## config.mk

```make
export PLATFORM = asap7
export DESIGN_NAME = dm_arbiter
export DESIGN_NICKNAME = d
export VERILOG_FILES = /design/src/rtl/dm_arb_pkg.sv /design/src/rtl/dm_rr_arb.sv /design/src/rtl/dm_arbiter.sv
export SDC_FILE = /design/constraint.sdc
export NUM_CORES = 1
export LEC_CHECK = 0
export BUFFER_PORTS_ARGS = -buffer_cell BUFx4_ASAP7_75t_R
export CELL_PAD_IN_SITES_DETAIL_PLACEMENT = 0
export CELL_PAD_IN_SITES_GLOBAL_PLACEMENT = 1
export CORE_UTILIZATION = 39
export CORNER = TC
export DETAILED_ROUTE_END_ITERATION = 12
export MAX_ROUTING_LAYER = M5
export PLACE_DENSITY = 0.85
export SETUP_SLACK_MARGIN = 5.0
export SYNTH_ARGS = -nofsm -noshare
export SYNTH_HDL_FRONTEND = slang
export SYNTH_SLANG_ARGS = --single-unit
```

## constraint.sdc

```tcl
# times in ps, capacitances in fF
create_clock -name clk -period 290 [get_ports clk]
set_input_delay 43.5 -clock clk [delete_from_list [all_inputs] [get_ports clk]]
set_output_delay 43.5 -clock clk [all_outputs]
set_load 2 [all_outputs]
```

## src/rtl/dm_arb_pkg.sv

```systemverilog
// Shared types and constants for the two-port data-memory arbiter.
// Also holds the round-robin pick function used by dm_rr_arb.
package dm_arb_pkg;

    localparam int DM_DATA_MEM_SIZE = 32;
    localparam int WORD_BYTES       = 4;
    localparam int NUM_REQ          = 2;

    typedef enum logic [1:0] {
        ST_IDLE   = 2'd0,
        ST_ACCESS = 2'd1,
        ST_RESP   = 2'd2
    } dm_state_e;

    typedef logic req_id_t;

    // On a tie, hand the grant to whoever did not win last time.
    function automatic req_id_t rr_pick(input logic [NUM_REQ-1:0] req, input req_id_t last);
        if (req[0] && req[1]) rr_pick = ~last;
        else if (req[1])      rr_pick = 1'b1;
        else                  rr_pick = 1'b0;
    endfunction

endpackage

```

## src/rtl/dm_rr_arb.sv

```systemverilog
// Two-way round-robin picker with its last-grant pointer.
// The pointer resets to 1, so requester 0 wins the first tie.
module dm_rr_arb
    import dm_arb_pkg::*;
(
    input  logic               clk,
    input  logic               rst_n,
    input  logic [NUM_REQ-1:0] i_req,
    input  logic               i_en,
    output logic               o_gnt,
    output req_id_t            o_gnt_id
);

    req_id_t r_last;

    assign o_gnt    = i_en && (|i_req);
    assign o_gnt_id = rr_pick(i_req, r_last);

    always_ff @(posedge clk or negedge rst_n) begin
        if (!rst_n)     r_last <= 1'b1;
        else if (o_gnt) r_last <= o_gnt_id;
    end

endmodule

```

## src/rtl/dm_arbiter.sv

```systemverilog
// Arbitrates the CPU data port (0) and the loader (1) onto one data memory,
// one transaction per three cycles. Define DM_ARB_BOUNDS_CHECK_EN for range checking.
module dm_arbiter
    import dm_arb_pkg::*;
#(
    parameter int DATA_MEM_SIZE = DM_DATA_MEM_SIZE,
    parameter int ADDR_W        = 32
) (
    input  logic              clk,
    input  logic              rst_n,
    input  logic              req0,
    input  logic              we0,
    input  logic [ADDR_W-1:0] addr0,
    input  logic [31:0]       wdata0,
    output logic              ack0,
    output logic [31:0]       rdata0,
    output logic              err0,
    input  logic              req1,
    input  logic              we1,
    input  logic [ADDR_W-1:0] addr1,
    input  logic [31:0]       wdata1,
    output logic              ack1,
    output logic [31:0]       rdata1,
    output logic              err1,
    output logic [31:0]       MemAddr,
    output logic [31:0]       MemWriteData,
    output logic              MemWrite,
    input  logic [31:0]       MemReadData,
    output logic              busy
);

    dm_state_e r_state, w_state_nxt;

    logic [NUM_REQ-1:0]             w_req, w_we;
    logic [NUM_REQ-1:0][ADDR_W-1:0] w_addr;
    logic [NUM_REQ-1:0][31:0]       w_wdata;
    logic                           w_gnt;
    req_id_t                        w_gnt_id;
    logic [ADDR_W-1:0]              w_sel_addr;
    logic                           w_oob;

    req_id_t                  r_owner;
    logic                     r_we;
    logic                     r_err;
    logic [31:0]              r_mem_addr;
    logic [31:0]              r_mem_wdata;
    logic [NUM_REQ-1:0][31:0] r_rdata;

    assign w_req   = {req1, req0};
    assign w_we    = {we1, we0};
    assign w_addr  = {addr1, addr0};
    assign w_wdata = {wdata1, wdata0};

    dm_rr_arb u_rr_arb (
        .clk      (clk),
        .rst_n    (rst_n),
        .i_req    (w_req),
        .i_en     (r_state == ST_IDLE),
        .o_gnt    (w_gnt),
        .o_gnt_id (w_gnt_id)
    );

    assign w_sel_addr = w_addr[w_gnt_id];

`ifdef DM_ARB_BOUNDS_CHECK_EN
    localparam logic [ADDR_W-1:0] ADDR_LIMIT = ADDR_W'(DATA_MEM_SIZE - WORD_BYTES);
    // The whole word must fit, so the last legal byte address is SIZE-4.
    assign w_oob = (w_sel_addr > ADDR_LIMIT);
`else
    assign w_oob = 1'b0;
`endif

    always_ff @(posedge clk or negedge rst_n) begin
        if (!rst_n) r_state <= ST_IDLE;
        else        r_state <= w_state_nxt;
    end

    always_comb begin
        w_state_nxt = r_state;
        case (r_state)
            ST_IDLE:   if (w_gnt) w_state_nxt = ST_ACCESS;
            ST_ACCESS: w_state_nxt = ST_RESP;
            ST_RESP:   w_state_nxt = ST_IDLE;
            default:   w_state_nxt = ST_IDLE;
        endcase
    end

    // Request capture; MemAddr/MemWriteData hold between grants.
    always_ff @(posedge clk or negedge rst_n) begin
        if (!rst_n) begin
            r_owner     <= 1'b0;
            r_we        <= 1'b0;
            r_err       <= 1'b0;
            r_mem_addr  <= '0;
            r_mem_wdata <= '0;
        end else if (w_gnt) begin
            r_owner     <= w_gnt_id;
            r_we        <= w_we[w_gnt_id];
            r_err       <= w_oob;
            r_mem_addr  <= 32'(w_sel_addr);
            r_mem_wdata <= w_wdata[w_gnt_id];
        end
    end

    always_ff @(posedge clk or negedge rst_n) begin
        if (!rst_n) begin
            r_rdata <= '0;
        end else if (r_state == ST_ACCESS) begin
            r_rdata[r_owner] <= (r_we || r_err) ? 32'd0 : MemReadData;
        end
    end

    assign MemAddr      = r_mem_addr;
    assign MemWriteData = r_mem_wdata;
    assign MemWrite     = (r_state == ST_ACCESS) && r_we && !r_err;
    assign busy         = (r_state != ST_IDLE);

    assign ack0   = (r_state == ST_RESP) && (r_owner == 1'b0);
    assign ack1   = (r_state == ST_RESP) && (r_owner == 1'b1);
    assign err0   = ack0 && r_err;
    assign err1   = ack1 && r_err;
    assign rdata0 = r_rdata[0];
    assign rdata1 = r_rdata[1];

endmodule

```

== After elaboration in Yosys (flattened, before gate mapping) ==
Cells that the tools add are included.

* Register bits after elaboration: 133
* Bits of input ports: 166
* Logic and storage cells: 39

* $lt $le $gt $ge: 3
* Equal/unequal tests: 3
* Muxes and demuxes: 14
* Bitwise gates (word level): 2
* Reduce and logical (&&, ||, !) cells: 9

{| class="wikitable"
|+ Operators with widths
! kind !! count
|-
| $mux 32 || 6
|-
| $bwmux 64 || 1
|-
| $demux 32 s1 || 1
|-
| $logic_and 1x1->1 || 6
|-
| $lt 1x2->1 const B || 2
|-
| $mux 1 || 4
|-
| $pmux 2 s2 || 1
|-
| $eq 2x1->1 const B || 1
|-
| $eq 2x2->1 const B || 1
|-
| $logic_not 2->1 || 1
|-
| $mux 2 || 1
|-
| $ne 2x2->1 const B || 1
|-
| $not 1->1 || 2
|-
| $reduce_bool 2->1 || 1
|-
| $reduce_or 2->1 || 1
|-
| $ge 1x1->1 const B || 1
|}

== Logic depth before layout (Yosys ltp) ==
Gate-level depths: netlist of the first run.

* Word-level depth: 5
* Mapped depth: 6
* Gate-level depth less buffers: 4

== Modules after synthesis ==
Synthesis of the first run repeated with hierarchy kept, for this count alone.

* Cell total of the unflattened synthesis: 767
* Area, all modules: 102.585 um^2

{| class="wikitable"
|+ Modules (own cells, without submodules)
! module !! instances !! cells each !! area each (um^2) !! sequential area each (um^2)
|-
| dm_arbiter || 1 || 759 || 101.623 || 50.039
|-
| dm_rr_arb || 1 || 8 || 0.962 || 0.379
|}

== Least setup slack after synthesis of the first run ==
Ideal clock, no wire load.

* Kind: register to register
* From: register r_state[1]
* To: register r_mem_addr[26], in the netlist MemAddr[26]
* Library setup time: 18.8 ps
* Arrival: 219.0 ps
* Data required time: 271.2 ps
* Slack: 52.2 ps
* Stages on the path, launching flop included: 7
* Buffers on the path: 2
* Cell sequence: DFFASRHQNx1 -> NAND2x2 -> AO21x2 -> INVx2 -> BUFx4f -> BUFx4f -> OA22x2

* Word-level cells in the longest chain between the ends: 2

{| class="wikitable"
|+ Ends and longest elaborated chain
! what !! line !! source
|-
| from (decl) || dm_arbiter.sv:32 || <nowiki>dm_state_e r_state, w_state_nxt;</nowiki>
|-
| from (signal assigned) || dm_arbiter.sv:75 || <nowiki>else r_state <= w_state_nxt;</nowiki>
|-
| $logic_not 2->1 || dm_arbiter.sv:58 || <nowiki>.i_en (r_state == ST_IDLE),</nowiki>
|-
| $logic_and 1x1->1 || dm_rr_arb.sv:16 || <nowiki>assign o_gnt = i_en && (|i_req);</nowiki>
|-
| to (signal assigned) || dm_arbiter.sv:100 || <nowiki>r_mem_addr <= 32'(w_sel_addr);</nowiki>
|-
| to (decl) || dm_arbiter.sv:45 || <nowiki>logic [31:0] r_mem_addr;</nowiki>
|}

Every way passes these cells.
A chain may end at the register's enable or synchronous reset.

== Worst setup path in the final report of the first run ==
* From: register r_state[1]
* To: output MemWrite

* Word-level cells in the longest chain between the ends: 2

{| class="wikitable"
|+ Ends and longest elaborated chain
! what !! line !! source
|-
| $eq 2x1->1 || dm_arbiter.sv:115 || <nowiki>assign MemWrite = (r_state == ST_ACCESS) && r_we && !r_err;</nowiki>
|-
| $logic_and 1x1->1 || dm_arbiter.sv:115 ||
|-
| to (decl) || dm_arbiter.sv:27 || <nowiki>output logic MemWrite,</nowiki>
|}

Every way passes these cells.

==> flow_metrics.tcl, run 1 <==
set metrics [dict create \
    status "finished, final reports clean" \
    io_buffers 297 \
    root_buffer "BUFx4" \
    grt_pass1_vias 7188 \
    worstSetupStartpoint "r_state[1]" \
    antenna_left 0 \
    cts_tree "done" \
    slew_violations 0 \
    cp-start-kind "flip-flop" \
    synth-seq-cells 133 \
    dp.cells 1206 \
    clock_latency_ps 83 \
    cap_violations 0 \
    tns_ps 0 \
    num_rows 58 \
    synth_cell_type_count 19 \
    post-route-min-period_ps 277.2 \
    grt_overflow_total 0 \
    routed_wl_um 2493 \
    clk_pin_slew_ps 16 \
    slowest_stage "DFFASRHQNx1" \
    ir_worst_vdd_mv 6.757 \
    seq_area_frac_synth 0.5188 \
    arrival_ps 234 \
    diodes 0 \
    cts_resized 0 \
    cts_max_level 4 \
    cts.sinks 133 \
    syn_area_um2 97.18 \
    fin_cells 1246 \
    routedWlPerCell_um 2.001 \
    end_kind "primary output" \
    slew_headroom 0.6049 \
    netlist_top_cells_area "DFFASRHQNx1, AO21x1, OA22x2" \
    pre_cts_ws_ps 29.95 \
    gp_congestion 0.6025 \
    dp_hpwl_um 1853 \
    fp.coreArea_um2 246.1 \
    synth_top_area_share 0.5188 \
    n_fill_cell 1338 \
    worst_path_most_repeated_cell "BUFx3" \
    rsz0062_at_grt "true" \
    die-area_um2 316.3 \
    final-hold-violation-count 0 \
    die_w_um 17.79 \
    clock_skew_ps 5.087 \
    fin_nets 1283 \
    viasPerCell 5.993 \
    hold_class "in2reg" \
    path_cells "BUFx3, BUFx3, AND3x1, BUFx4" \
    fin_crit_sh 0.9560 \
    p_leak_nw 109.7 \
    drtPass1Iterations 3 \
    synthToLayoutAreaGrowth_pct 45.28 \
    yosysTopAreaCell "DFFASRHQNx1" \
    p_per_area_mw_per_mm2 22700 \
    first_iter_violations 113 \
    yosysWarnings 1 \
    vias 7467 \
    die_y_um 17.79 \
    required_ps 247 \
    setup_slack_ps 12.77 \
    cpPeakStageDelay_ps 60 \
    setup_viol 0 \
    min_delay_path_depth 3 \
    syn_area_per_cell_um2 0.1419 \
    path_max_fanout 3 \
    clock.fmax_ghz 3.607 \
    netlist_instances 685 \
    drive_above_1_share 0.4664 \
    r2r_cells 6 \
    min_from "MemReadData[6]" \
    groute.usage.overall 0.1235 \
    clockBufferDepth 2 \
    cts_buffers 17 \
    rr_startpoint "r_state[0]" \
    drc 0 \
    tightestPinTransition_ps 126.4 \
    critPathKind "reg2out" \
    grt_pass1_wl_um 3844 \
    initial_core_util 0.3949 \
    io_pins 300 \
    grt_max_degree 67 \
]
## layout make-up
cell class | count | area, um^2 | area share
multi-input cells | 367 | 36.06 | 0.2554
clock inverters | 11 | 1.312 | 0.009295
inverters | 136 | 5.963 | 0.04224
well taps | 116 | 3.383 | 0.02396
clock buffers | 21 | 4.024 | 0.02850
flip-flops and latches | 133 | 50.42 | 0.3571
tie cells | 135 | 5.905 | 0.04183
repair buffers | 327 | 34.12 | 0.2417
## cell usage in the layout (no fill, tap or decap), types with 2 or more instances in the layout
cell type	netlist	layout
NOR2x1	64	64
BUFx2	30	4
BUFx6f	1	11
AO32x1	2	2
TIEHIx1	1	133
OA22x2	65	65
AO21x1	130	129
AO21x2	1	2
BUFx4	0	298
BUFx3	4	13
INVx5	0	3
INVx6	0	3
AND2x2	98	98
AND3x1	5	5
BUFx10	0	20
DFFASRHQNx1	133	133
TIELOx1	1	2
INVx4	0	3
INVx1	135	135
## final timing paths
kind                                     to  slack (ps)
max in group asynchronous        MemAddr[1]         197
min reg2reg                MemWriteData[13]          72
max reg2reg                 MemWriteData[9]          17
max                                MemWrite          13
min                               rdata0[6]           6
min in group asynchronous  MemWriteData[13]           9
## timing repair
action | 4_1_cts | 5_1_grt
setup buffers | 3 | 2
pin swaps | 0 | 1
hold buffers | 3 | 0
setup endpoints to repair | 3 | 39
endpoints found under the hold margin | 38 | 0
## registers in the layout, summed over array words and instances, names as in the netlist
| register | cells |
|---|---|
| u_rr_arb.r_last | 1 |
| r_state | 2 |
| r_owner | 1 |
| MemAddr | 32 |
| rdata1 | 32 |
| rdata0 | 32 |
| MemWriteData | 32 |
| r_we | 1 |
## where the power goes
group / internal (mW) / total [mW] / switching [mW]
clock network: 0.306 / 0.552 / 0.246
registers: 0.872 / 0.990 / 0.119
logic: 0.916 / 1.66 / 0.747
## cells in the mapped netlist, drive strengths merged
cell type and count:
INV 136, DFFASRHQN 133, AO21 131, AND2 98, OA22 65, NOR2 64
BUF 47, AND3 5, AO32 2, NAND2 1, OA21 1, TIEHI 1
TIELO 1
## worst max-delay path: cells and delay by family (launching register included)
kind / cells / cell delay [ps]
AND/OR/NAND/NOR: 1 / 23
buffers and inverters: 3 / 67
flip-flops: 1 / 60
## kinds of logic after synthesis
| family | share of synthesized area |
|---|---|
| AO/OA/AOI/OAI | 0.2191 |
| buffers and inverters | 0.1094 |
| flip-flops | 0.5188 |
| other | 0.0009002 |
| AND/OR/NAND/NOR | 0.1518 |
## through the flow
step	utilization	instance area (um^2)	power, mW	hold slack (ps)
floorplan	-	103.0	2.098	16.83
global placement	0.5494	135.2	2.651	68.95
detailed placement	0.5494	135.2	2.657	68.65
CTS	0.5730	141.0	3.221	3.182
global route	0.5737	141.2	3.318	0.8532
finish	0.5737	141.2	3.205	5.553
## layer usage
metal / track usage / vias to the layer above / share of wire / wire length [um]
M1: - / 2883 / - / -
M3: 0.1668 / 542 / 0.43 / 1067
M4: 0.06757 / 141 / 0.15 / 367
M2: 0.2057 / 3901 / 0.37 / 934
M5: 0.03360 / 0 / 0.049 / 123
M7: - / - / 0 / 0
M6: - / 0 / 0 / 0
Power figures use the tool's default switching activity.
==> run 2, diff against run 1 <==
--- a/config.mk
+++ b/config.mk
@@ -8,11 +8,12 @@
 export BUFFER_PORTS_ARGS = -buffer_cell BUFx4_ASAP7_75t_R
 export CELL_PAD_IN_SITES_DETAIL_PLACEMENT = 0
 export CELL_PAD_IN_SITES_GLOBAL_PLACEMENT = 1
-export CORE_UTILIZATION = 39
+export CORE_UTILIZATION = 40
 export CORNER = TC
+export CTS_BUF_LIST = BUFx8_ASAP7_75t_R
 export DETAILED_ROUTE_END_ITERATION = 12
 export MAX_ROUTING_LAYER = M5
-export PLACE_DENSITY = 0.85
+export PLACE_DENSITY = 0.86
 export SETUP_SLACK_MARGIN = 5.0
 export SYNTH_ARGS = -nofsm -noshare
 export SYNTH_HDL_FRONTEND = slang
==> constraint.sdc (replaced) <==
# times in ps, capacitances in fF
create_clock -name clk -period 310 [get_ports clk]
set_input_delay 46.5 -clock clk [delete_from_list [all_inputs] [get_ports clk]]
set_output_delay 46.5 -clock clk [all_outputs]
set_load 2 [all_outputs]
==> flow_metrics.tcl, run 2 (synthesis results as in run 1) <==
set metrics [dict create \
    dp_hpwl_um 1823 \
    antenna_left 0 \
    timing.critical_path.buf_inv 3 \
    routedWlPerCell_um 1.975 \
    drc 0 \
    cpPeakStageDelay_ps 70 \
    final-hold-violation-count 0 \
    io_buffers 297 \
    num_rows 57 \
    grt_overflow_total 0 \
    initial_core_util 0.4060 \
    die_y_um 17.59 \
    crit_family "buffers and inverters" \
    p_per_area_mw_per_mm2 20710 \
    n_fill_cell 1316 \
    arrival_ps 231 \
    hold_class "in2async" \
    slew_headroom 0.5748 \
    clockBufferDepth 2 \
    p_leak_nw 105.2 \
    cts.sinks 133 \
    fp.coreArea_um2 239.3 \
    ir_worst_vdd_mv 6.876 \
    p_total_mw 2.873 \
    path_cells "BUFx3, INVx1, AND3x1, BUFx4" \
    routed_wl_um 2435 \
    cts_buffers 17 \
    drive_above_1_share 0.4602 \
    setup_viol 0 \
    slowest_stage "DFFASRHQNx1" \
    tns_ps 0 \
    post-route-min-period_ps 277.2 \
    grt_pass1_wl_um 3736 \
    cp-start-kind "flip-flop" \
    groute.usage.overall 0.1256 \
    clock_latency_ps 62 \
    diodes 0 \
    cts_max_level 4 \
    drtPass1Iterations 4 \
    grt_max_degree 65 \
    die_w_um 17.59 \
    seq_area_um2 50.42 \
    tightestPinTransition_ps 136.1 \
    first_iter_violations 190 \
    root_buffer "BUFx8" \
    dp.cells 1200 \
    hold_ws_ps 10.26 \
    path_max_fanout 7 \
    clk_pin_slew_ps 18 \
    synthToLayoutAreaGrowth_pct 42.73 \
    gp_congestion 0.5952 \
    fin_crit_sh 0.8942 \
    slew_violations 0 \
    die-area_um2 309.3 \
    cts_tree "done" \
    clock.fmax_ghz 3.607 \
    layout_common_cells "BUFx4, INVx1, DFFASRHQNx1, TIEHIx1, AO21x1" \
    end_kind "primary output" \
    clock_skew_ps 3.473 \
    cap_violations 0 \
    grt_pass1_vias 7313 \
    post-cts-setup-buffers 0 \
    fin_nets 1272 \
    multi_input_area_um2 36.06 \
    critPathKind "reg2out" \
    rsz0062_at_grt "false" \
    layout_commonest_cell "BUFx4" \
    io_pins 300 \
    fin_cells 1233 \
    vias 7340 \
    viasPerCell 5.953 \
    required_ps 264 \
    status "finished, final reports clean" \
]
[run 2: path summary, 6_finish.rpt]
path,startpoint,to,slack [ps],cells after the start
max,r_state[1],ack0,33,4
min,rst_n,MemWriteData[19],10,2
max reg2reg,r_state[0],MemAddr[27],35,5
min reg2reg,MemWriteData[7],MemWriteData[7],72,2
max in group asynchronous,rst_n,rdata0[2],186,3
min in group clk,MemReadData[13],rdata0[13],28,3
[run 2: final cells by class]
type / count / area share
Sequential cell: 133 / 0.3635
Multi-Input combinational cell: 367 / 0.2600
Timing Repair Buffer: 316 / 0.2346
Inverter: 136 / 0.04299
Tie cell: 135 / 0.04257
Tap cell: 114 / 0.02397
Clock buffer: 17 / 0.02144
Clock inverter: 15 / 0.01093
[run 2: worst register-to-register path: stages, from the launching register on]
cell	delay [ps]
DFFASRHQNx1	81
NAND2x2	21
AO21x2	23
BUFx3	55
AO21x1	55
OA22x2	22
[run 2: where the power goes]
part / leakage, nW / internal (mW) / switching [mW] / total, mW
registers: 22.7 / 0.815 / 0.111 / 0.926
logic: 76.9 / 0.828 / 0.690 / 1.52
clock network: 5.58 / 0.209 / 0.220 / 0.429
[run 2: timing repair]
action | 4_1_cts | 5_1_grt
endpoints found under the hold margin | 0 | 4
resized for setup | 0 | 0
hold buffers | 0 | 1
[run 2: through the flow]
step                setup WS (ps)  instance area [um^2]    util
finish                      32.78                 138.7  0.5795
global route                22.58                 138.7  0.5795
CTS                         30.62                 138.6  0.5792
detailed placement          49.10                 134.1  0.5604
global placement            51.67                 134.1  0.5604
floorplan                   72.19                 103.0       -
[run 2: per-layer routing]
metal,wire length [um],track usage,vias to the layer above,share of wire
M7,0,-,-,0
M6,0,-,0,0
M5,184,0.04276,0,0.076
M4,384,0.07403,159,0.16
M3,990,0.1636,551,0.41
M2,875,0.2033,3769,0.36
M1,-,-,2861,-
